**src/rtl/multicycle_controller_if.sv**
```systemverilog
// Control bundle between the multicycle sequencer and the datapath:
// instruction fields and status in, datapath strobes and counters out.
interface multicycle_controller_if #(
  parameter int unsigned CNT_W = 32
);
  logic [5:0]       op;
  logic [5:0]       funct;
  logic             alu_zero;
  logic             mem_ready;
  logic             mem_req;
  logic             mem_we;
  logic             pc_we;
  logic             ir_we;
  logic [3:0]       aluop;
  logic             reg_dst;
  logic             reg_we;
  logic             mem_to_reg;
  logic             alu_src;
  logic             shift;
  logic             branch;
  logic             equ;
  logic             jump;
  logic             jump_reg;
  logic             jal;
  logic             usign;
  logic             sys;
  logic             halted;
  logic             illegal;
  logic             timeout;
  logic [CNT_W-1:0] retired;

  modport master (
    input  op, funct, alu_zero, mem_ready,
    output mem_req, mem_we, pc_we, ir_we, aluop, reg_dst, reg_we, mem_to_reg,
           alu_src, shift, branch, equ, jump, jump_reg, jal, usign, sys,
           halted, illegal, timeout, retired
  );

  modport slave (
    output op, funct, alu_zero, mem_ready,
    input  mem_req, mem_we, pc_we, ir_we, aluop, reg_dst, reg_we, mem_to_reg,
           alu_src, shift, branch, equ, jump, jump_reg, jal, usign, sys,
           halted, illegal, timeout, retired
  );
endinterface

```
**src/rtl/multicycle_controller.sv**
```systemverilog
// Multicycle MIPS sequencer: FETCH/DECODE/EXEC/MEM/WB stepping with memory
// handshake timeout, illegal-opcode trap, syscall mode and retire counter.
module multicycle_controller #(
  parameter int unsigned CNT_W    = 32,
  parameter int unsigned TIMEOUT  = 0,
  parameter bit          SYS_HALT = 1'b1
) (
  input  logic                   clk,
  input  logic                   rst_n,
  multicycle_controller_if.master bus
);

  localparam int unsigned WAIT_W = (TIMEOUT > 1) ? $clog2(TIMEOUT + 1) : 1;

  localparam logic [5:0] OP_RTYPE = 6'b000000;
  localparam logic [5:0] OP_J     = 6'b000010;
  localparam logic [5:0] OP_JAL   = 6'b000011;
  localparam logic [5:0] OP_BEQ   = 6'b000100;
  localparam logic [5:0] OP_BNE   = 6'b000101;
  localparam logic [5:0] OP_ADDI  = 6'b001000;
  localparam logic [5:0] OP_ADDIU = 6'b001001;
  localparam logic [5:0] OP_SLTI  = 6'b001010;
  localparam logic [5:0] OP_ANDI  = 6'b001100;
  localparam logic [5:0] OP_ORI   = 6'b001101;
  localparam logic [5:0] OP_LW    = 6'b100011;
  localparam logic [5:0] OP_SW    = 6'b101011;

  localparam logic [5:0] FN_SLL  = 6'b000000;
  localparam logic [5:0] FN_SRL  = 6'b000010;
  localparam logic [5:0] FN_SRA  = 6'b000011;
  localparam logic [5:0] FN_SLLV = 6'b000100;
  localparam logic [5:0] FN_SRAV = 6'b000111;
  localparam logic [5:0] FN_JR   = 6'b001000;
  localparam logic [5:0] FN_SYS  = 6'b001100;
  localparam logic [5:0] FN_ADD  = 6'b100000;
  localparam logic [5:0] FN_ADDU = 6'b100001;
  localparam logic [5:0] FN_SUB  = 6'b100010;
  localparam logic [5:0] FN_AND  = 6'b100100;
  localparam logic [5:0] FN_OR   = 6'b100101;
  localparam logic [5:0] FN_NOR  = 6'b100111;
  localparam logic [5:0] FN_SLT  = 6'b101010;
  localparam logic [5:0] FN_SLTU = 6'b101011;

  localparam logic [3:0] ALU_SLL  = 4'b0000;
  localparam logic [3:0] ALU_SRA  = 4'b0001;
  localparam logic [3:0] ALU_SRL  = 4'b0010;
  localparam logic [3:0] ALU_ADD  = 4'b0101;
  localparam logic [3:0] ALU_SUB  = 4'b0110;
  localparam logic [3:0] ALU_AND  = 4'b0111;
  localparam logic [3:0] ALU_OR   = 4'b1000;
  localparam logic [3:0] ALU_NOR  = 4'b1010;
  localparam logic [3:0] ALU_SLT  = 4'b1011;
  localparam logic [3:0] ALU_SLTU = 4'b1100;

  typedef enum logic [2:0] {
    S_RST, S_FETCH, S_DECODE, S_EXEC, S_MEM, S_WB, S_HALT
  } state_e;

  state_e             state_q, state_d;
  logic [WAIT_W-1:0]  wait_q;
  logic [CNT_W-1:0]   retired_q;
  logic               illegal_q, timeout_q;

  logic       r_type, legal, is_beq, is_bne, is_j, is_jal, is_jr, is_sys, is_lw, is_sw;
  logic [3:0] alu_dec;
  logic       wait_hit, retire, set_ill, set_tmo;
  logic       mem_req_c, mem_we_c, pc_we_c, ir_we_c, reg_dst_c, reg_we_c, mem_to_reg_c;
  logic       alu_src_c, shift_c, branch_c, equ_c, jump_c, jump_reg_c, jal_c, usign_c, sys_c;
  logic [3:0] aluop_c;

  assign r_type = (bus.op == OP_RTYPE);
  assign is_beq = (bus.op == OP_BEQ);
  assign is_bne = (bus.op == OP_BNE);
  assign is_j   = (bus.op == OP_J);
  assign is_jal = (bus.op == OP_JAL);
  assign is_lw  = (bus.op == OP_LW);
  assign is_sw  = (bus.op == OP_SW);
  assign is_jr  = r_type && (bus.funct == FN_JR);
  assign is_sys = r_type && (bus.funct == FN_SYS);

  // Instruction legality and ALU operation from op/funct
  always_comb begin
    legal   = 1'b1;
    alu_dec = ALU_ADD;
    if (r_type) begin
      case (bus.funct)
        FN_ADD, FN_ADDU, FN_JR, FN_SYS: alu_dec = ALU_ADD;
        FN_SUB:                         alu_dec = ALU_SUB;
        FN_AND:                         alu_dec = ALU_AND;
        FN_OR:                          alu_dec = ALU_OR;
        FN_NOR:                         alu_dec = ALU_NOR;
        FN_SLT:                         alu_dec = ALU_SLT;
        FN_SLTU:                        alu_dec = ALU_SLTU;
        FN_SLL, FN_SLLV:                alu_dec = ALU_SLL;
        FN_SRA, FN_SRAV:                alu_dec = ALU_SRA;
        FN_SRL:                         alu_dec = ALU_SRL;
        default:                        legal   = 1'b0;
      endcase
    end else begin
      case (bus.op)
        OP_J, OP_JAL, OP_ADDI, OP_ADDIU, OP_LW, OP_SW: alu_dec = ALU_ADD;
        OP_BEQ, OP_BNE:                                alu_dec = ALU_SUB;
        OP_ANDI:                                       alu_dec = ALU_AND;
        OP_ORI:                                        alu_dec = ALU_OR;
        OP_SLTI:                                       alu_dec = ALU_SLT;
        default:                                       legal   = 1'b0;
      endcase
    end
  end

  // Hit on the TIMEOUT-th consecutive unanswered request cycle
  assign wait_hit = (TIMEOUT != 0) && !bus.mem_ready && (wait_q == WAIT_W'(TIMEOUT - 1));

  always_ff @(posedge clk or negedge rst_n) begin
    if (!rst_n) begin
      state_q   <= S_RST;
      wait_q    <= '0;
      retired_q <= '0;
      illegal_q <= 1'b0;
      timeout_q <= 1'b0;
    end else begin
      state_q <= state_d;
      if (mem_req_c && !bus.mem_ready) wait_q <= wait_q + WAIT_W'(1);
      else if (mem_req_c)              wait_q <= '0;
      if (retire)  retired_q <= retired_q + CNT_W'(1);
      if (set_ill) illegal_q <= 1'b1;
      if (set_tmo) timeout_q <= 1'b1;
    end
  end

  always_comb begin
    state_d      = state_q;
    mem_req_c    = 1'b0;
    mem_we_c     = 1'b0;
    pc_we_c      = 1'b0;
    ir_we_c      = 1'b0;
    reg_dst_c    = 1'b0;
    reg_we_c     = 1'b0;
    mem_to_reg_c = 1'b0;
    alu_src_c    = 1'b0;
    shift_c      = 1'b0;
    branch_c     = 1'b0;
    equ_c        = 1'b0;
    jump_c       = 1'b0;
    jump_reg_c   = 1'b0;
    jal_c        = 1'b0;
    usign_c      = 1'b0;
    sys_c        = 1'b0;
    aluop_c      = ALU_ADD;
    retire       = 1'b0;
    set_ill      = 1'b0;
    set_tmo      = 1'b0;

    // ALU controls stay valid from EXEC through the end of the instruction
    if (state_q inside {S_EXEC, S_MEM, S_WB}) begin
      aluop_c   = alu_dec;
      alu_src_c = !r_type && !is_beq && !is_bne;
      shift_c   = r_type && (bus.funct inside {FN_SLL, FN_SRL, FN_SRA});
      usign_c   = (r_type && (bus.funct == FN_ADDU)) || (bus.op == OP_ADDIU);
    end

    case (state_q)
      S_RST: begin
        aluop_c = 4'b0000;
        state_d = S_FETCH;
      end
      S_FETCH: begin
        mem_req_c = 1'b1;
        if (bus.mem_ready) begin
          ir_we_c = 1'b1;
          pc_we_c = 1'b1;
          state_d = S_DECODE;
        end else if (wait_hit) begin
          set_tmo = 1'b1;
          state_d = S_HALT;
        end
      end
      S_DECODE: begin
        if (!legal) begin
          set_ill = 1'b1;
          state_d = S_HALT;
        end else if (is_j || is_jal) begin
          jump_c   = 1'b1;
          pc_we_c  = 1'b1;
          jal_c    = is_jal;
          reg_we_c = is_jal;
          retire   = 1'b1;
          state_d  = S_FETCH;
        end else begin
          state_d = S_EXEC;
        end
      end
      S_EXEC: begin
        if (is_beq || is_bne) begin
          branch_c = 1'b1;
          equ_c    = is_beq;
          pc_we_c  = is_beq ? bus.alu_zero : !bus.alu_zero;
          retire   = 1'b1;
          state_d  = S_FETCH;
        end else if (is_jr) begin
          jump_reg_c = 1'b1;
          pc_we_c    = 1'b1;
          retire     = 1'b1;
          state_d    = S_FETCH;
        end else if (is_sys) begin
          if (SYS_HALT) begin
            state_d = S_HALT;
          end else begin
            sys_c   = 1'b1;
            retire  = 1'b1;
            state_d = S_FETCH;
          end
        end else if (is_lw || is_sw) begin
          state_d = S_MEM;
        end else begin
          state_d = S_WB;
        end
      end
      S_MEM: begin
        mem_req_c = 1'b1;
        mem_we_c  = is_sw;
        if (bus.mem_ready) begin
          retire  = is_sw;
          state_d = is_sw ? S_FETCH : S_WB;
        end else if (wait_hit) begin
          set_tmo = 1'b1;
          state_d = S_HALT;
        end
      end
      S_WB: begin
        reg_we_c     = 1'b1;
        reg_dst_c    = r_type;
        mem_to_reg_c = is_lw;
        retire       = 1'b1;
        state_d      = S_FETCH;
      end
      S_HALT:  state_d = S_HALT;
      default: state_d = S_RST;
    endcase
  end

  assign bus.mem_req    = mem_req_c;
  assign bus.mem_we     = mem_we_c;
  assign bus.pc_we      = pc_we_c;
  assign bus.ir_we      = ir_we_c;
  assign bus.aluop      = aluop_c;
  assign bus.reg_dst    = reg_dst_c;
  assign bus.reg_we     = reg_we_c;
  assign bus.mem_to_reg = mem_to_reg_c;
  assign bus.alu_src    = alu_src_c;
  assign bus.shift      = shift_c;
  assign bus.branch     = branch_c;
  assign bus.equ        = equ_c;
  assign bus.jump       = jump_c;
  assign bus.jump_reg   = jump_reg_c;
  assign bus.jal        = jal_c;
  assign bus.usign      = usign_c;
  assign bus.sys        = sys_c;
  assign bus.halted     = (state_q == S_HALT);
  // Illegal is visible already in the trapping DECODE cycle
  assign bus.illegal    = illegal_q | set_ill;
  assign bus.timeout    = timeout_q;
  assign bus.retired    = retired_q;

endmodule
```
**src/flat_wrapper.sv**
```systemverilog
// flat-port wrapper written by rule: the top's interface ports become plain ports
module multicycle_controller_flat 
#(
  parameter int unsigned CNT_W    = 32,
  parameter int unsigned TIMEOUT  = 0,
  parameter bit          SYS_HALT = 1'b1
)
  (clk, rst_n, bus_op, bus_funct, bus_alu_zero, bus_mem_ready, bus_mem_req, bus_mem_we, bus_pc_we, bus_ir_we, bus_aluop, bus_reg_dst, bus_reg_we, bus_mem_to_reg, bus_alu_src, bus_shift, bus_branch, bus_equ, bus_jump, bus_jump_reg, bus_jal, bus_usign, bus_sys, bus_halted, bus_illegal, bus_timeout, bus_retired);
  multicycle_controller_if #(.CNT_W(CNT_W)) bus_i ();
  input  logic clk;
  input  logic rst_n;
  input wire logic [$bits(bus_i.op)-1:0] bus_op;
  input wire logic [$bits(bus_i.funct)-1:0] bus_funct;
  input wire logic [$bits(bus_i.alu_zero)-1:0] bus_alu_zero;
  input wire logic [$bits(bus_i.mem_ready)-1:0] bus_mem_ready;
  output wire logic [$bits(bus_i.mem_req)-1:0] bus_mem_req;
  output wire logic [$bits(bus_i.mem_we)-1:0] bus_mem_we;
  output wire logic [$bits(bus_i.pc_we)-1:0] bus_pc_we;
  output wire logic [$bits(bus_i.ir_we)-1:0] bus_ir_we;
  output wire logic [$bits(bus_i.aluop)-1:0] bus_aluop;
  output wire logic [$bits(bus_i.reg_dst)-1:0] bus_reg_dst;
  output wire logic [$bits(bus_i.reg_we)-1:0] bus_reg_we;
  output wire logic [$bits(bus_i.mem_to_reg)-1:0] bus_mem_to_reg;
  output wire logic [$bits(bus_i.alu_src)-1:0] bus_alu_src;
  output wire logic [$bits(bus_i.shift)-1:0] bus_shift;
  output wire logic [$bits(bus_i.branch)-1:0] bus_branch;
  output wire logic [$bits(bus_i.equ)-1:0] bus_equ;
  output wire logic [$bits(bus_i.jump)-1:0] bus_jump;
  output wire logic [$bits(bus_i.jump_reg)-1:0] bus_jump_reg;
  output wire logic [$bits(bus_i.jal)-1:0] bus_jal;
  output wire logic [$bits(bus_i.usign)-1:0] bus_usign;
  output wire logic [$bits(bus_i.sys)-1:0] bus_sys;
  output wire logic [$bits(bus_i.halted)-1:0] bus_halted;
  output wire logic [$bits(bus_i.illegal)-1:0] bus_illegal;
  output wire logic [$bits(bus_i.timeout)-1:0] bus_timeout;
  output wire logic [$bits(bus_i.retired)-1:0] bus_retired;
  assign bus_i.op = bus_op;
  assign bus_i.funct = bus_funct;
  assign bus_i.alu_zero = bus_alu_zero;
  assign bus_i.mem_ready = bus_mem_ready;
  assign bus_mem_req = bus_i.mem_req;
  assign bus_mem_we = bus_i.mem_we;
  assign bus_pc_we = bus_i.pc_we;
  assign bus_ir_we = bus_i.ir_we;
  assign bus_aluop = bus_i.aluop;
  assign bus_reg_dst = bus_i.reg_dst;
  assign bus_reg_we = bus_i.reg_we;
  assign bus_mem_to_reg = bus_i.mem_to_reg;
  assign bus_alu_src = bus_i.alu_src;
  assign bus_shift = bus_i.shift;
  assign bus_branch = bus_i.branch;
  assign bus_equ = bus_i.equ;
  assign bus_jump = bus_i.jump;
  assign bus_jump_reg = bus_i.jump_reg;
  assign bus_jal = bus_i.jal;
  assign bus_usign = bus_i.usign;
  assign bus_sys = bus_i.sys;
  assign bus_halted = bus_i.halted;
  assign bus_illegal = bus_i.illegal;
  assign bus_timeout = bus_i.timeout;
  assign bus_retired = bus_i.retired;
  multicycle_controller #(.CNT_W(CNT_W), .TIMEOUT(TIMEOUT), .SYS_HALT(SYS_HALT)) u_core (.clk(clk), .rst_n(rst_n), .bus(bus_i));
endmodule
```
**config.mk**
```make
export PLATFORM = asap7
export DESIGN_NAME = multicycle_controller_flat
export DESIGN_NICKNAME = d
export VERILOG_FILES = /design/src/rtl/multicycle_controller_if.sv /design/src/rtl/multicycle_controller.sv /design/src/flat_wrapper.sv
export SDC_FILE = /design/constraint.sdc
export NUM_CORES = 1
export LEC_CHECK = 0
export ABC_CLOCK_PERIOD_IN_PS = 384
export BUFFER_PORTS_ARGS = -buffer_cell BUFx4_ASAP7_75t_R
export CAP_MARGIN = 20
export CORE_ASPECT_RATIO = 1.5
export CORE_UTILIZATION = 51
export CORNER = TC
export CTS_BUF_LIST = BUFx2_ASAP7_75t_R BUFx4_ASAP7_75t_R BUFx8_ASAP7_75t_R
export CTS_CLUSTER_DIAMETER = 20
export CTS_CLUSTER_SIZE = 8
export DETAILED_ROUTE_END_ITERATION = 8
export PLACE_DENSITY = 0.87
export SLEW_MARGIN = 5
export SYNTH_ARGS = -nofsm -noshare
export SYNTH_HDL_FRONTEND = slang
export SYNTH_SLANG_ARGS = --single-unit
```
**constraint.sdc**
```tcl
# times in ps, capacitances in fF
create_clock -name clk -period 384 [get_ports clk]
set_clock_uncertainty 20 [all_clocks]
set_input_delay 57.6 -clock clk [delete_from_list [all_inputs] [get_ports clk]]
set_output_delay 57.6 -clock clk [all_outputs]
set_load 0.5 [all_outputs]
```
# Word level (Yosys, flattened, before mapping)
# Index checks and enable logic that the tools add are counted.
# Widths: inputs -> output; s select.
# totals
reg_bits	36
output_inout_bits	55
# op_classes
n_reduce_logical	27
n_mux	49
eq_ne	33
addsub	1
n_bitwise	1
# op_table
op	n
$eq 6x6->1 const B	10
$eq 6x4->1 const B	7
$pmux 4 s9	1
$add 32x1->32 const B	1
$mux 1	32
$eq 6x2->1 const B	4
$eq 6x3->1 const B	4
$mux 3	7
$pmux 3 s6	1
$pmux 4 s4	1
$reduce_or 15->1	1
$logic_not 6->1	2
$mux 4	3
$reduce_or 11->1	1
$reduce_or 2->1	5
$eq 3x3->1 const B	3
$eq 3x2->1 const B	2
$logic_and 1x1->1	6
$reduce_bool 3->1	2
$logic_not 1->1	4
$logic_or 1x1->1	4
$ne 2x2->1 const B	2
$pmux 1 s4	1
$eq 3x1->1 const B	1
6 further kinds	6

# Depth between registers and ports, before layout
# logic_depth
word_depth	7
mapped_depth	8
ltp_nobuf	6

# Worst setup path after synthesis
# OpenSTA, ideal clock, no wires.
# synth_timing
path_kind	register to register
startpoint	register u_core.retired_q[1], in the netlist u_core.bus.retired[1]
endpoint	register u_core.retired_q[27], in the netlist u_core.bus.retired[27]
arrival_ps	341.6
required_time_ps	339.8
period_less_slack_ps	385.9
stages_incl_launch_ff	8
path_slack_ps	-1.9
cell_sequence	DFFASRHQNx1 > OR4x1 > OR5x1 > BUFx2 > OR4x1 > BUFx3 > OR5x1 > XNOR2x1
# synth_via
elab_chain_len	1
# synth_rtl
element	line_no	rtl
from (decl)	multicycle_controller.sv:61	logic [CNT_W-1:0] retired_q;
from (signal assigned)	multicycle_controller.sv:125	if (retire) retired_q <= retired_q + CNT_W'(1);
$add 32x1->32	multicycle_controller.sv:125	
# Every way passes these cells.
# A chain may end at the register's enable or synchronous reset.

# Worst setup path after layout
# layout_timing
startpoint	register u_core.state_q[2]
endpoint	output bus_usign
# layout_via
elab_chain_len	3
# layout_rtl
element	line_no	rtl
from (decl)	multicycle_controller.sv:59	state_e state_q, state_d;
from (signal assigned)	multicycle_controller.sv:122	state_q <= state_d;
$eq 3x2->1 / $eq 3x3->1 (equally long branches)	multicycle_controller.sv:155	if (state_q inside {S_EXEC, S_MEM, S_WB}) begin
$reduce_bool 3->1 *	multicycle_controller.sv:155	
$mux 1 *	multicycle_controller.sv:155	
to (decl)	flat_wrapper.sv:31	output wire logic [$bits(bus_i.usign)-1:0] bus_usign;
# Mark *: on every way between the ends. The rest lies on a longest branch, timed or not.

==> reports/qor.yml <==
outcome: "finished clean"
ys_warn_count: 1
routedWlPerCell_um: 1.681
synthAdderAreaFrac_pct: 0.3431
syn2layout_area_growth_pct: 34.92
grt_usage_pct: 9.176
clk-insertion-delay-late_ps: 52
drt-initial-drc-count: 71
ys.flop_type: "DFFASRHQNx1"
reg2reg_from: "u_core.bus.retired[7]"
synth_comb_area_leader: "simple AND/OR/NAND/NOR gates"
slew_viol_final: 0
die_area_um2: 114.3
fin_crit_sh_pct: 99.23
final_cell_area_um2: 51.60
cp_top_family: "simple AND/OR/NAND/NOR gates"
hold_ws_ps: 7.463
place_area_um2: 50.16
fmax_ghz: 2.624
vias: 3106
rsz0062_at_grt: "yes"
m3_length_um: 475
syn_inst: 297
io_pins: 71
p_leak_nw: 46.73
grt_pass1_vias: 3041
r2r_setup_slack_ps: 11
yosys.area_share.simple_pct: 27.75
hpwlAfterDp_um: 695.2
root_buffer: "BUFx2"
final_cells: 505
grt_pass1_wl_um: 1366
crit_arrival_ps: 303
port_buffers: 68
drt-m2-wl_um: 250
relSlewSlack_pct: 72.26
ant_nets: 0
slowest_delay_ps: 68
clk_path_buf_depth: 2
timing.rr.end: "u_core.bus.retired[21]"
synth_area_um2: 38.24
layout_setup_ws_ps: 2.943
setup_viol: 0
cp_slowest_cell: "DFFASRHQNx1"
period_needed_ps: 381.1
synth_area_leaders: "DFFASRHQNx1 36%, XNOR2x1 6.9%, INVx1 6.2%, XNOR2x2 5.9%, OR4x1 5.6%"
p_per_area_nw_per_um2: 9132
cp.required_ps: 306
tritoncts: "built"
final_util_pct: 71.64
fillCellCount: 380
finalSetupTns_ps: 0
synth-seq-area-share_pct: 35.68
synth-compound-area-share_pct: 12.35
power.total_uw: 471.2
die_y_um: 12.61
hold_viol: 0
pre_cts_ws_ps: -1.423
grt_max_degree: 37
dp_cells: 489
worst_pin_slew_ps: 88.75
synth_top_cell_by_area: "DFFASRHQNx1"
grt-ovfl-total: 0
critPathMaxFanout: 5
antennaDiodeCount: 0
core_region_area_um2: 72.03
startpoint_type: "flip-flop"
maxCapViolations: 0
ys_types: 30
cp.depth: 7
drive_gt1_share_pct: 36.83
wl_m4_um: 86
crit_start: "u_core.state_q[2]"
worstRegToRegCells: 5
start_util_pct: 53.10
via_per_inst: 6.150
die_x_um: 9.070
crit_buf_inv: 2
worstPathCellList: "INVx2 -> OR3x1 -> NAND2x1 -> AND3x1 -> AND3x1 -> AO21x1 -> BUFx4f"
async_flop_share_pct: 100.0
drc: 0
synthMostInstantiatedCell: "INVx1"
place.gp.congestion: 0.6023
netlist_top_cells_count: "54 x INVx1, 36 x DFFASRHQNx1, 22 x OR3x1"
clock-sinks: 36
cts_buffers: 5
avgSynthCellArea_um2: 0.1288
num_rows: 38
fin_nets: 444
drt_first_pass_iters: 4
crit_path_end_kind: "output port"
min_path_type: "in -> async"
htree_num_levels: 2
yosysTopAreaCellShare_pct: 35.68
ys_seq_elements: 36
path_class: "reg -> out"
synth_xor_area_share_pct: 13.15
cp_common_cell: "AND3x1"
path_clk_slew_ps: 31
wl_um: 849
vdd_drop_max_uv: 2601
-- cell type report --
class | instances | area (um2) | share of cell area [%]
flip-flops and latches | 36 | 13.65 | 26.45
clock buffers | 8 | 0.6853 | 1.328
well taps | 76 | 2.216 | 4.295
inverters | 54 | 2.391 | 4.634
repair buffers | 107 | 10.48 | 20.32
tie cells | 38 | 1.662 | 3.221
multi-input cells | 186 | 20.51 | 39.76
-- cell families after synthesis --
| group | after synthesis |
|---|---|
| buffers and inverters | 73 |
| xor gates and xnor gates | 30 |
| AOI/OAI and AO/OA | 43 |
| adders and majority gates | 1 |
| DFF | 36 |
| other | 2 |
| and+or+nand+nor | 112 |
-- layout by cell type, fill, tap and decap left out, drive strengths merged --
cell,netlist,layout
OR3,22,22
AOI211,2,2
TIELO,1,2
XNOR2,29,29
AOI21,5,5
OA211,1,1
AND5,1,1
INV,54,54
OA21,10,10
AO21,15,15
AO32,3,3
NAND2,9,9
OR2,3,3
OR5,12,12
AND2,9,9
OR4,21,21
MAJ,1,1
OA221,1,1
BUF,19,115
TIEHI,1,36
AND3,14,14
AO221,2,2
NOR2,12,12
XOR2,1,1
AND4,9,9
OAI21,4,4
DFFASRHQN,36,36
-- how the worst max path moves through the flow --
stage / endpoint
2_1_floorplan: u_core.bus.retired[27]
3_3_place_gp: u_core.bus.retired[15]
3_5_place_dp: u_core.bus.retired[15]
4_1_cts: bus_usign
5_1_grt: bus_usign
6_report: bus_usign
-- registers in the layout, indices dropped and copies added, names as in the netlist --
signal	count
u_core.bus.retired	32
u_core.illegal_q	1
u_core.state_q	3
-- routing by layer --
| layer | share of wire [%] | global-route usage [%] | vias up |
|---|---|---|---|
| M1 | - | - | 1205 |
| M3 | 56 | 21.19 | 195 |
| M2 | 29 | 16.77 | 1663 |
| M6 | 0 | 0 | 0 |
| M7 | 0 | 0 | - |
| M4 | 10 | 2.906 | 43 |
| M5 | 4.2 | 3.351 | 0 |
-- report_power, final --
group	internal (mW)	switching, mW	leakage, nW
registers	0.135	0.0191	6.94
clock network	0.0269	0.0345	0.716
logic	0.142	0.114	39.1
-- repair_timing --
| item | 4_1_cts | 5_1_grt |
|---|---|---|
| endpoints found under the hold margin | 36 | 0 |
| pin swaps | 2 | 4 |
| setup endpoints to repair | 2 | 5 |
| resized for setup | 1 | 4 |
| setup buffers | 4 | 3 |
| hold buffers | 1 | 0 |
No activity file was read; power rests on OpenSTA's default activity.
